File: src/rtl/mem_pkg.sv
// Shared types for the word-RAM access adapter and its load alignment helper.
package mem_pkg;

  typedef enum logic [1:0] {
    SZ_BYTE = 2'd0,
    SZ_HALF = 2'd1,
    SZ_WORD = 2'd2
  } size_e;

  typedef enum logic [1:0] {
    IDLE   = 2'd0,
    ACCESS = 2'd1,
    DATA   = 2'd2,
    RESP   = 2'd3
  } state_e;

  localparam logic [3:0] WB_NONE = 4'b0000;

  // Statistics counters stick at all-ones instead of wrapping.
  function automatic logic [31:0] sat_inc(input logic [31:0] v);
    return (v == 32'hFFFF_FFFF) ? v : v + 32'd1;
  endfunction

endpackage

File: src/rtl/mem_access_adapter_load_align.sv
// Picks the addressed byte/half lane out of a RAM word and sign/zero extends it.
module load_align
  import mem_pkg::*;
(
  input  logic [31:0] word,
  input  logic [1:0]  offset,
  input  size_e       size,
  input  logic        sign_ext,
  output logic [31:0] value
);

  logic [31:0] byte_shift;
  logic [31:0] half_shift;

  always_comb begin
    byte_shift = word >> {offset, 3'b000};
    half_shift = word >> {offset[1], 4'b0000};
    value      = word;
    case (size)
      SZ_BYTE: value = {{24{sign_ext & byte_shift[7]}}, byte_shift[7:0]};
      SZ_HALF: value = {{16{sign_ext & half_shift[15]}}, half_shift[15:0]};
      default: value = word;
    endcase
  end

endmodule

File: src/rtl/mem_access_adapter.sv
// Byte-addressed load/store front end for a single-port word RAM with a
// one-cycle registered read. One transaction in flight at a time.
module mem_access_adapter
  import mem_pkg::*;
#(
  parameter int          MEMORY_BUS_WIDTH = 32,
  parameter int          SIZE             = 2048,
  parameter logic [31:0] ADDRESS          = 32'h0,
  localparam int         AW               = $clog2(SIZE)
) (
  input  logic                        clock,
  input  logic                        reset,
  input  logic                        req_valid,
  output logic                        req_ready,
  input  logic                        req_we,
  input  logic [1:0]                  req_size,
  input  logic                        req_signed,
  input  logic [31:0]                 req_addr,
  input  logic [MEMORY_BUS_WIDTH-1:0] req_wdata,
  output logic                        rsp_valid,
  input  logic                        rsp_ready,
  output logic [MEMORY_BUS_WIDTH-1:0] rsp_rdata,
  output logic                        rsp_err,
  output logic                        mem_enable,
  output logic [AW-1:0]               mem_addr,
  output logic [3:0]                  mem_wb,
  output logic [MEMORY_BUS_WIDTH-1:0] mem_wdata,
  input  logic [MEMORY_BUS_WIDTH-1:0] mem_rdata,
  output logic [31:0]                 stat_rd,
  output logic [31:0]                 stat_wr,
  output logic [31:0]                 stat_err
);

  localparam logic [32:0] LIMIT = 33'(4 * SIZE);

  // Handshake: a request moves on a rising edge with req_valid & req_ready,
  // a response retires on a rising edge with rsp_valid & rsp_ready; rsp_valid
  // and rsp_rdata hold steady until then.
  state_e      state, state_next;
  size_e       size_q;
  logic        sign_q;
  logic        we_q;
  logic [1:0]  lane_q;
  logic [3:0]  wb_q;

  logic [31:0] off;
  logic        accept;
  logic        req_err;
  logic [3:0]  wb_calc;
  logic [31:0] wdata_calc;
  logic [31:0] aligned;

  always_comb begin
    off     = req_addr - ADDRESS;
    accept  = (state == IDLE) && req_valid;
    req_err = (req_addr < ADDRESS) || ({1'b0, off} >= LIMIT) ||
              (req_size == 2'd3) ||
              ((req_size == 2'd1) && off[0]) ||
              ((req_size == 2'd2) && (off[1:0] != 2'b00));
    wb_calc    = WB_NONE;
    wdata_calc = req_wdata;
    case (req_size)
      2'd0: begin
        wb_calc    = 4'b0001 << off[1:0];
        wdata_calc = {4{req_wdata[7:0]}};
      end
      2'd1: begin
        wb_calc    = 4'b0011 << off[1:0];
        wdata_calc = {2{req_wdata[15:0]}};
      end
      default: wb_calc = 4'b1111;
    endcase
    if (!req_we) wb_calc = WB_NONE;
  end

  always_ff @(posedge clock or negedge reset) begin
    if (!reset) state <= IDLE;
    else        state <= state_next;
  end

  always_comb begin
    state_next = state;
    req_ready  = 1'b0;
    rsp_valid  = 1'b0;
    mem_enable = 1'b0;
    mem_wb     = WB_NONE;
    case (state)
      IDLE: begin
        req_ready = 1'b1;
        if (req_valid) state_next = req_err ? RESP : ACCESS;
      end
      ACCESS: begin
        mem_enable = 1'b1;
        mem_wb     = wb_q;
        state_next = we_q ? RESP : DATA;
      end
      DATA: state_next = RESP;
      RESP: begin
        rsp_valid = 1'b1;
        if (rsp_ready) state_next = IDLE;
      end
      default: state_next = IDLE;
    endcase
  end

  load_align u_load_align (
    .word     (mem_rdata),
    .offset   (lane_q),
    .size     (size_q),
    .sign_ext (sign_q),
    .value    (aligned)
  );

  always_ff @(posedge clock or negedge reset) begin
    if (!reset) begin
      mem_addr  <= '0;
      mem_wdata <= '0;
      wb_q      <= WB_NONE;
      size_q    <= SZ_BYTE;
      sign_q    <= 1'b0;
      we_q      <= 1'b0;
      lane_q    <= 2'b00;
      rsp_rdata <= '0;
      rsp_err   <= 1'b0;
      stat_rd   <= '0;
      stat_wr   <= '0;
      stat_err  <= '0;
    end else if (accept) begin
      rsp_rdata <= '0;
      rsp_err   <= req_err;
      if (req_err) begin
        stat_err <= sat_inc(stat_err);
      end else begin
        mem_addr  <= off[2 +: AW];
        mem_wdata <= wdata_calc;
        wb_q      <= wb_calc;
        size_q    <= size_e'(req_size);
        sign_q    <= req_signed;
        we_q      <= req_we;
        lane_q    <= off[1:0];
        if (req_we) stat_wr <= sat_inc(stat_wr);
        else        stat_rd <= sat_inc(stat_rd);
      end
    end else if (state == DATA) begin
      rsp_rdata <= aligned;
    end
  end

endmodule
File: config.mk
export PLATFORM = asap7
export DESIGN_NAME = mem_access_adapter
export DESIGN_NICKNAME = d
export VERILOG_FILES = /design/src/rtl/mem_pkg.sv /design/src/rtl/mem_access_adapter_load_align.sv /design/src/rtl/mem_access_adapter.sv
export SDC_FILE = /design/constraint.sdc
export NUM_CORES = 1
export LEC_CHECK = 0
export BUFFER_PORTS_ARGS = -buffer_cell BUFx2_ASAP7_75t_R
export CAP_MARGIN = 25
export CORE_UTILIZATION = 55
export CORNER = BC
export CTS_CLUSTER_DIAMETER = 20
export DETAILED_ROUTE_END_ITERATION = 10
export GPL_TIMING_DRIVEN = 0
export MAX_ROUTING_LAYER = M5
export PLACE_DENSITY = 0.82
export SLEW_MARGIN = 40
export SYNTH_ARGS = -nofsm -noshare
export SYNTH_HDL_FRONTEND = slang
export SYNTH_SLANG_ARGS = --single-unit
File: constraint.sdc
# times in ps, capacitances in fF
create_clock -name clock -period 316 [get_ports clock]
set_input_delay 15.8 -clock clock [delete_from_list [all_inputs] [get_ports clock]]
set_output_delay 15.8 -clock clock [all_outputs]
set_load 5 [all_outputs]
==> results of run 1 <==
## flip-flops by register name (all words and copies together), names as in the netlist
name,count
wb_q,4
stat_wr,32
mem_wdata,32
rsp_rdata,32
we_q,1
sign_q,1
state,2
mem_addr,11
stat_err,32
stat_rd,32
lane_q,2
rsp_err,1
size_q,2
## layout by cell type, fill, tap and decap left out, types with 4 or more instances in the layout
cell           n
AND2x2        45
AND3x1         7
AO21x1        44
AO222x2        5
AOI21x1       43
BUFx10        16
BUFx2        537
BUFx6f         4
DFFASRHQNx1  184
INVx1        220
INVx5          4
NAND2x1       51
NOR2x1        19
NOR3x1         7
OA211x2       38
OA21x2        41
OAI21x1       15
OAI22x1       30
OR2x2         13
OR3x1         60
OR4x1         57
OR5x1         15
TIEHIx1      184
XNOR2x1        5
XNOR2x2       63
## power by group through the flow
stage / clock network, W / logic [W] / registers (W)
finish: 0.000754 / 0.000742 / 0.000830
CTS: 0.000755 / 0.000733 / 0.000829
global placement: 0 / 0.000654 / 0.000849
detailed placement: 0 / 0.000665 / 0.000845
floorplan: 0 / 0.000469 / 0.000835
global route: 0.000784 / 0.000766 / 0.000832
## kinds of logic after synthesis
group | Yosys count | synth area share, %
xor gates and xnor gates | 68 | 7.53
buffers and inverters | 270 | 9.26
and+or+nand+nor | 277 | 17.9
DFF | 184 | 47.8
other | 1 | 0.0300
AOI/OAI and AO/OA | 222 | 17.5
## worst max-delay path, delay by kind of cell, from the launching register on
| kind | cells | cell delay [ps] |
|---|---|---|
| xor gates and xnor gates | 1 | 20 |
| buffers and inverters | 2 | 53 |
| DFF | 1 | 52 |
| and+or+nand+nor | 5 | 146 |
## final cells by class
class / instances / area, sq um
buffer: 50 / 3.88
clock buffer: 19 / 3.72
clock inverter: 13 / 2.90
fill: 1259 / 62.4
inverter: 220 / 9.62
multi-input combinational: 567 / 62.6
sequential: 184 / 69.8
tap: 120 / 3.50
tie: 184 / 8.05
timing repair buffer: 495 / 36.9
## path summary, 6_finish.rpt
check,startpoint,end,cells after the start
max in group asynchronous,reset,stat_wr[24]$_DFFE_PN0P_,6
worst min register to register,rsp_rdata[21]$_DFFE_PN0P_,rsp_rdata[21]$_DFFE_PN0P_,1
worst max-delay path,stat_wr[1]$_DFFE_PN0P_,stat_wr[12]$_DFFE_PN0P_,8
worst min-delay path,reset,mem_wdata[14]$_DFFE_PN0P_,4
min in group clock,req_wdata[2],mem_wdata[10]$_DFFE_PN0P_,5
worst max register to register,stat_wr[1]$_DFFE_PN0P_,stat_wr[12]$_DFFE_PN0P_,8
## metrics by stage
step                      power [W]  hold slack (ps)  instances  setup WS (ps)
after floorplan             0.00130            -1.10       1205           49.9
after global placement      0.00150             25.9       1605           30.9
after detailed placement    0.00151             14.4       1608           30.6
after CTS                   0.00232           0.0583       1848           26.6
after global routing        0.00238            -1.24       1852           16.9
final                       0.00233             1.45       1852           24.7
## layer usage
layer,vias to the layer above,share of wire [%],GRT usage (%)
M1,4559,-,-
M2,6708,32,29.4
M3,1009,52,28.2
M4,187,12,3.83
M5,0,4.2,3.99
M6,0,0,-
M7,-,0,-
==> metrics.cfg, run 1 <==
[status]
status = complete, no violations

[critical_path]
required_ps = 366
slowest_delay_ps = 52
worst_ep_arrival_time_ps = 341
worst-setup-path-type = reg2reg
path_cells = OR3x1 -> OR4x1 -> BUFx2 -> OR4x1 -> NAND3x1 -> BUFx3 -> OR4x1 -> XNOR2x2
crit_fanout = 10
start_kind = flop
crit_top_cell = OR4x1
cp-end-kind = flop
ff2ff_setup_slack_ps = 25
slowest_stage = DFFASRHQNx1

[sta]
hold_viol_final = 0
setup_viol = 0
fmax_ghz = 3.43
finClkSkew_ps = 6.53
fin_tns_setup_ps = 0
drv_slew = 0
fin_crit_ps = 291
maxSlewHeadroom_pct = 50.8
rsz0062_at_grt = no
fin_crit_sh_pct = 92.2
worstMarginPinSlew_ps = 157

[logic_synthesis]
syn_avg_cell_area_sq_um = 0.143
synth_cell_types = 31
synth.top_cell.area_share_pct = 47.8
syn_inst = 1022
ys_warn_count = 1
synthTopCellsByArea = DFFASRHQNx1 48%, XNOR2x2 6.9%, INVx1 6.6%
synth.most_common_cell = INVx1
ys.flop_type = DFFASRHQNx1
synth-seq-area-share_pct = 47.8
yosys-top-cells-count = 220 x INVx1, 184 x DFFASRHQNx1, 63 x XNOR2x2
yosys.area.top_type = DFFASRHQNx1
ys_seq_elements = 184
async_flop_share_pct = 100
netlist_area_sq_um = 146

[clock_network]
cts_htree_levels = 4
cts-buffers-inserted = 17
ctsResizeCount = 0
cts_max_path_buffers = 2
cts_sinks = 184
cts_setup_buffers = 0
cts.reportedPaths.clkPinSlew_ps = 16
clkLatencyLatePin_ps = 66
clockRootBuffer = BUFx4
cts_tree = done
cts-hold-fix-buffers = 208

[final_layout]
final_nets = 1823
antennaDiodeCount = 0
fin_area_sq_um = 201
drive_above_1_share_pct = 45.3
fin_util_pct = 76.3
area_growth_pct = 37.7

[power_and_ir_drop]
switching_share_pct = 39.0
powerDensity_nw_per_um2 = 11600
internal-power_w = 0.00142
ir_drop_uv = 12300
p_clk_share_pct = 32.4
p_switching_w = 0.000907
pwr-share-seq_pct = 35.7
p_leak_nw = 112
pwr-share-comb_pct = 31.9

[floorplan]
die-area_sq_um = 334
ios = 283
coreArea_sq_um = 263
die_w_um = 18.3
rows = 60
initial_core_util_pct = 55.4
die_h_um = 18.3

[detailed_routing]
routedWlPerCell_um = 2.03
wl_m3_um = 1940
m4WireLength_um = 443
via_per_inst = 6.73
drt_pre_antenna_iters = 4
routed_wirelength_um = 3760
drcViolationCount = 0
ant_nets = 0
wl_m2_um = 1220
vias = 12463
drtIter0Drc = 254

[flow_run]
cap_violations = 0

[placed_design]
dp_hpwl_um = 2690
gp_congestion = 0.622
portBuffers = 280
placed_area_sq_um = 179

[global_route]
grt_max_degree = 59
grt-ovfl-total = 0
first_global_vias = 11572
grtUsageTotal_pct = 17.4
grt_pass1_wl_um = 5880

[worst_hold_path]
hold_path_class = in2async

Power figures use the tool's default switching activity.
==> run 2: changes to the inputs <==
- CORE_ASPECT_RATIO: unset -> 0.8
==> run 2 against run 1 <==
Net effect:
- utilization increased by 1.1 points
- non-clock buffer count rose by 2
- register-to-register slack worse by 5 ps
- total power is 0.55% lower
- maximum frequency shrank 1.6%
- count of clock-buffer cells in the layout fell by 2
- sequential power about the same
- cell count decreased by 0.65%
- critical path type unchanged
==> metrics.cfg, run 2 (synthesized netlist as in run 1, its figures left out) <==
[status]
status = complete, no violations

[detailed_routing]
routedWlPerCell_um = 2.11
routed_wirelength_um = 3890
via_per_inst = 6.86
drcViolationCount = 0
drt_pre_antenna_iters = 5
ant_nets = 0
drtIter0Drc = 319
vias = 12629

[final_layout]
antennaDiodeCount = 0
area_growth_pct = 37.8
drive_above_1_share_pct = 45.3
layout_common_cells = 539 x BUFx2, 220 x INVx1, 184 x DFFASRHQNx1, 184 x TIEHIx1, 63 x XNOR2x2
layout_commonest_cell = BUFx2
final_nets = 1825

[clock_network]
cts.reportedPaths.clkPinSlew_ps = 15
cts-buffers-inserted = 17
clockRootBuffer = BUFx4
cts_htree_levels = 4
cts_tree = done
cts_sinks = 184
cts_max_path_buffers = 2
clkLatencyLatePin_ps = 66
cts-hold-fix-buffers = 210
cts_setup_buffers = 0
ctsResizeCount = 0

[sta]
hold_viol_final = 0
maxSlewHeadroom_pct = 60.8
whs_ps = 1.71
finClkSkew_ps = 6.59
setup_viol = 0
rsz0062_at_grt = no
worstMarginPinSlew_ps = 126
fmax_ghz = 3.38
fin_tns_setup_ps = 0
drv_slew = 0
fin_crit_ps = 296
fin_crit_sh_pct = 93.6

[floorplan]
initial_core_util_pct = 56.2
rows = 53
ios = 283
die_h_um = 16.6
coreArea_sq_um = 260
die-area_sq_um = 335
die_w_um = 20.2

[global_route]
first_global_vias = 11810
grt_pass1_wl_um = 6020
grt-ovfl-total = 0
grt_max_degree = 57
grtUsageTotal_pct = 18.2

[power_and_ir_drop]
pwr-share-comb_pct = 31.9
pwr-share-seq_pct = 35.9
internal-power_w = 0.00139
p_clk_share_pct = 32.2
p_leak_nw = 112
p_switching_w = 0.000920
p_total_w = 0.00231
powerDensity_nw_per_um2 = 11500
ir_drop_uv = 5190
switching_share_pct = 39.8

[critical_path]
worst_ep_arrival_time_ps = 347
worst-setup-path-type = reg2reg
r2r_cells = 7
required_ps = 367
start_kind = flop
cp-end-kind = flop
crit_fanout = 10

[placed_design]
gp_congestion = 0.634
dp_hpwl_um = 2680
portBuffers = 280

[worst_hold_path]
hold_path_class = in2reg
min_path_cells = 6

[flow_run]
cap_violations = 0

run 2: cell count changes in the layout (fill, tap and decap cells not counted):
cell and change:
BUFx2 +2, BUFx8 -2, CKINVDCx5p33 -1, CKINVDCx6p67 +3, INVx3 +2, INVx4 -1
INVx5 -1
run 2: metrics by stage:
step	area, sq um	setup WS [ps]	cells	utilization (%)
global route	201	15.8	1840	77.4
global placement	177	26.6	1591	68.3
detailed placement	178	24.7	1594	68.7
finish	201	20.1	1840	77.4
CTS	201	22.9	1836	77.3
floorplan	154	49.9	1205	-
run 2: cell type report:
class / instances / area, sq um
Fill cell: 1216 / 58.7
Tie cell: 184 / 8.05
Multi-Input combinational cell: 567 / 62.6
Inverter: 220 / 9.62
Buffer: 50 / 3.88
Tap cell: 106 / 3.09
Clock inverter: 15 / 3.59
Clock buffer: 17 / 3.37
Timing Repair Buffer: 497 / 37.0
Sequential cell: 184 / 69.8
run 2: power by group through the flow:
| stage | Combinational, W | Clock [W] | Sequential, W |
|---|---|---|---|
| finish | 0.000738 | 0.000745 | 0.000831 |
| global route | 0.000764 | 0.000773 | 0.000834 |
| floorplan | 0.000469 | 0 | 0.000835 |
| detailed placement | 0.000662 | 0 | 0.000846 |
| global placement | 0.000653 | 0 | 0.000849 |
| CTS | 0.000726 | 0.000746 | 0.000829 |
run 2: critical path: stages (launching register included):
cell and delay (ps):
DFFASRHQNx1 54, OR4x1 41, OR5x1 45, OR4x1 33, NAND3x1 36, BUFx3 31, OR4x1 18, XNOR2x2 21
run 2: worst paths after layout:
check	slack (ps)	end	start
min	2	mem_wdata[17]$_DFFE_PN0P_	req_wdata[17]
max reg2reg	20	stat_wr[5]$_DFFE_PN0P_	stat_wr[23]$_DFFE_PN0P_
min reg2reg	39	rsp_rdata[9]$_DFFE_PN0P_	rsp_rdata[9]$_DFFE_PN0P_
min in group asynchronous	9	stat_rd[12]$_DFFE_PN0P_	reset
max in group asynchronous	177	rsp_rdata[10]$_DFFE_PN0P_	reset
max	20	stat_wr[5]$_DFFE_PN0P_	stat_wr[23]$_DFFE_PN0P_
run 2: per-layer routing:
layer	wire, um	global-route usage (%)
M2	1270	31.2
M3	1920	28.9
M4	516	3.95
M5	180	4.25
M6	0	-
M7	0	-
==> run 3: changes to the inputs <==
--- a/config.mk
+++ b/config.mk
@@ -7,6 +7,5 @@
 export LEC_CHECK = 0
-export BUFFER_PORTS_ARGS = -buffer_cell BUFx2_ASAP7_75t_R
 export CAP_MARGIN = 25
-export CORE_ASPECT_RATIO = 0.8
-export CORE_UTILIZATION = 55
+export CORE_ASPECT_RATIO = 1.4
+export CORE_UTILIZATION = 64
 export CORNER = BC
@@ -14,5 +13,6 @@
 export DETAILED_ROUTE_END_ITERATION = 10
+export DONT_BUFFER_PORTS = 1
 export GPL_TIMING_DRIVEN = 0
 export MAX_ROUTING_LAYER = M5
-export PLACE_DENSITY = 0.82
+export PLACE_DENSITY = 0.81
 export SLEW_MARGIN = 40
--- a/constraint.sdc
+++ b/constraint.sdc
@@ -4,2 +4,2 @@
 set_output_delay 15.8 -clock clock [all_outputs]
-set_load 5 [all_outputs]
+set_load 0.5 [all_outputs]
==> run 3 against run 2 <==
Net effect:
- global-route usage rose by 1.7 points
- cell count fell by 9.1%
- maximum frequency rose by 1.1%
- sequential cell count did not move
- via count fell by 5.9%
- wire length fell by 3.3%
- highest routed layer unchanged
- critical path depth rose by 1
- non-clock buffer count fell by 190
- die area fell by 12%
- worst setup slack improved by 3.3 ps
- hold slack improved by 0.31 ps
==> metrics.cfg, run 3 (synthesized netlist as in run 1, its figures left out) <==
[status]
status = complete, no violations

[floorplan]
rows = 65
die_h_um = 19.9
ios = 283
die-area_sq_um = 293
initial_core_util_pct = 65.5
die_w_um = 14.8
coreArea_sq_um = 223

[clock_network]
cts_tree = done
cts_htree_levels = 4
cts_setup_buffers = 0
cts-hold-fix-buffers = 276
cts_max_path_buffers = 2
clkLatencyLatePin_ps = 65
cts_sinks = 184
clockRootBuffer = BUFx4
cts.reportedPaths.clkPinSlew_ps = 14
cts-buffers-inserted = 17

[global_route]
grtUsageTotal_pct = 19.8
grt_max_degree = 135
first_global_vias = 11121
grt_pass1_wl_um = 5610
grt-ovfl-total = 0

[detailed_routing]
routed_wirelength_um = 3760
routedWlPerCell_um = 2.25
ant_nets = 0
via_per_inst = 7.10
wl_m2_um = 1010
wl_m3_um = 1980
drt_pre_antenna_iters = 4
drtIter0Drc = 305
vias = 11879
m4WireLength_um = 539
drcViolationCount = 0

[power_and_ir_drop]
pwr-share-seq_pct = 40.4
switching_share_pct = 33.2
powerDensity_nw_per_um2 = 11100
p_total_w = 0.00206
pwr-share-comb_pct = 25.1
p_leak_nw = 100
internal-power_w = 0.00138
ir_drop_uv = 5340
p_switching_w = 0.000684
p_clk_share_pct = 34.4

[critical_path]
start_kind = flop
crit_fanout = 10
reg2reg_to = stat_wr[9]$_DFFE_PN0P_
rr_startpoint = stat_wr[0]$_DFFE_PN0P_
required_ps = 365
r2r_cells = 8
worst_ep_arrival_time_ps = 341
ff2ff_setup_slack_ps = 23
cp-end-kind = flop
worst-setup-path-type = reg2reg

[sta]
setup_viol = 0
fmax_ghz = 3.42
hold_viol_final = 0
rsz0062_at_grt = no
fin_ws_ps = 23.4
finClkSkew_ps = 4.94
drv_slew = 0
fin_tns_setup_ps = 0
fin_crit_sh_pct = 92.6
fin_crit_ps = 293
worstMarginPinSlew_ps = 165
maxSlewHeadroom_pct = 48.4
whs_ps = 2.03

[flow_run]
cap_violations = 0

[placed_design]
dp_hpwl_um = 2520
pre_cts_ws_ps = 29.4
gp_congestion = 0.637
post-place-cells = 1335
portBuffers = 0

[final_layout]
layout_common_cells = 356 x BUFx2, 220 x INVx1, 184 x DFFASRHQNx1, 184 x TIEHIx1, 63 x XNOR2x2
final_nets = 1635
antennaDiodeCount = 0
fin_cells = 1673
layout_commonest_cell = BUFx2
area_growth_pct = 27.0
drive_above_1_share_pct = 38.6

[worst_hold_path]
hold_path_class = in2reg
min_from = req_wdata[3]
min_path_cells = 5
worstHoldEndpoint = mem_wdata[3]$_DFFE_PN0P_

-- run 3: power by group through the flow --
| stage | Sequential, W | Combinational [W] | Clock [W] |
|---|---|---|---|
| final | 0.000833 | 0.000517 | 0.000709 |
| after global routing | 0.000835 | 0.000536 | 0.000731 |
| after CTS | 0.000829 | 0.000486 | 0.000707 |
| after detailed placement | 0.000844 | 0.000361 | 0 |
| after global placement | 0.000841 | 0.000356 | 0 |
| after floorplan | 0.000835 | 0.000320 | 0 |
-- run 3: routing by layer --
metal  vias to the layer above  GRT usage [%]  share of wire (%)
M1                        4184              -                  -
M2                        6366           29.0                 27
M3                        1099           33.9                 53
M4                         230           5.80                 14
M5                           0           5.31                5.9
M6                           0              -                  0
M7                           -              -                  0
-- run 3: worst max path at each step --
stage                            from                      end  slack, ps  depth (start not counted)
2_1_floorplan  stat_wr[1]$_DFFE_PN0P_  stat_wr[12]$_DFFE_PN0P_         50                          8
3_3_place_gp   stat_wr[1]$_DFFE_PN0P_  stat_wr[12]$_DFFE_PN0P_         31                          8
3_5_place_dp   stat_wr[0]$_DFFE_PN0P_   stat_wr[5]$_DFFE_PN0P_         29                          8
4_1_cts        stat_wr[0]$_DFFE_PN0P_   stat_wr[9]$_DFFE_PN0P_         24                          8
5_1_grt        stat_wr[0]$_DFFE_PN0P_   stat_wr[9]$_DFFE_PN0P_         17                          8
6_report       stat_wr[0]$_DFFE_PN0P_   stat_wr[9]$_DFFE_PN0P_         23                          8
-- run 3: per-stage QoR --
stage	utilization [%]	area, sq um
finish	83.2	185
CTS	82.1	183
global placement	70.8	158
floorplan	-	154
detailed placement	70.8	158
global route	83.2	185
-- run 3: final cells by class --
type / count / area [sq um]
Buffer: 50 / 3.88
Clock buffer: 25 / 4.37
Clock inverter: 6 / 0.481
Fill cell: 922 / 37.5
Inverter: 220 / 9.62
Multi-Input combinational cell: 567 / 62.6
Sequential cell: 184 / 69.8
Tap cell: 130 / 3.79
Tie cell: 184 / 8.05
Timing Repair Buffer: 307 / 22.7
-- run 3: worst max-delay path, cell delays in order, from the launching register on --
cell         delay [ps]
DFFASRHQNx1          52
OR3x1                37
OR4x1                30
BUFx2                23
OR4x1                29
NAND3x1              34
BUFx3                31
OR4x1                17
XNOR2x2              21
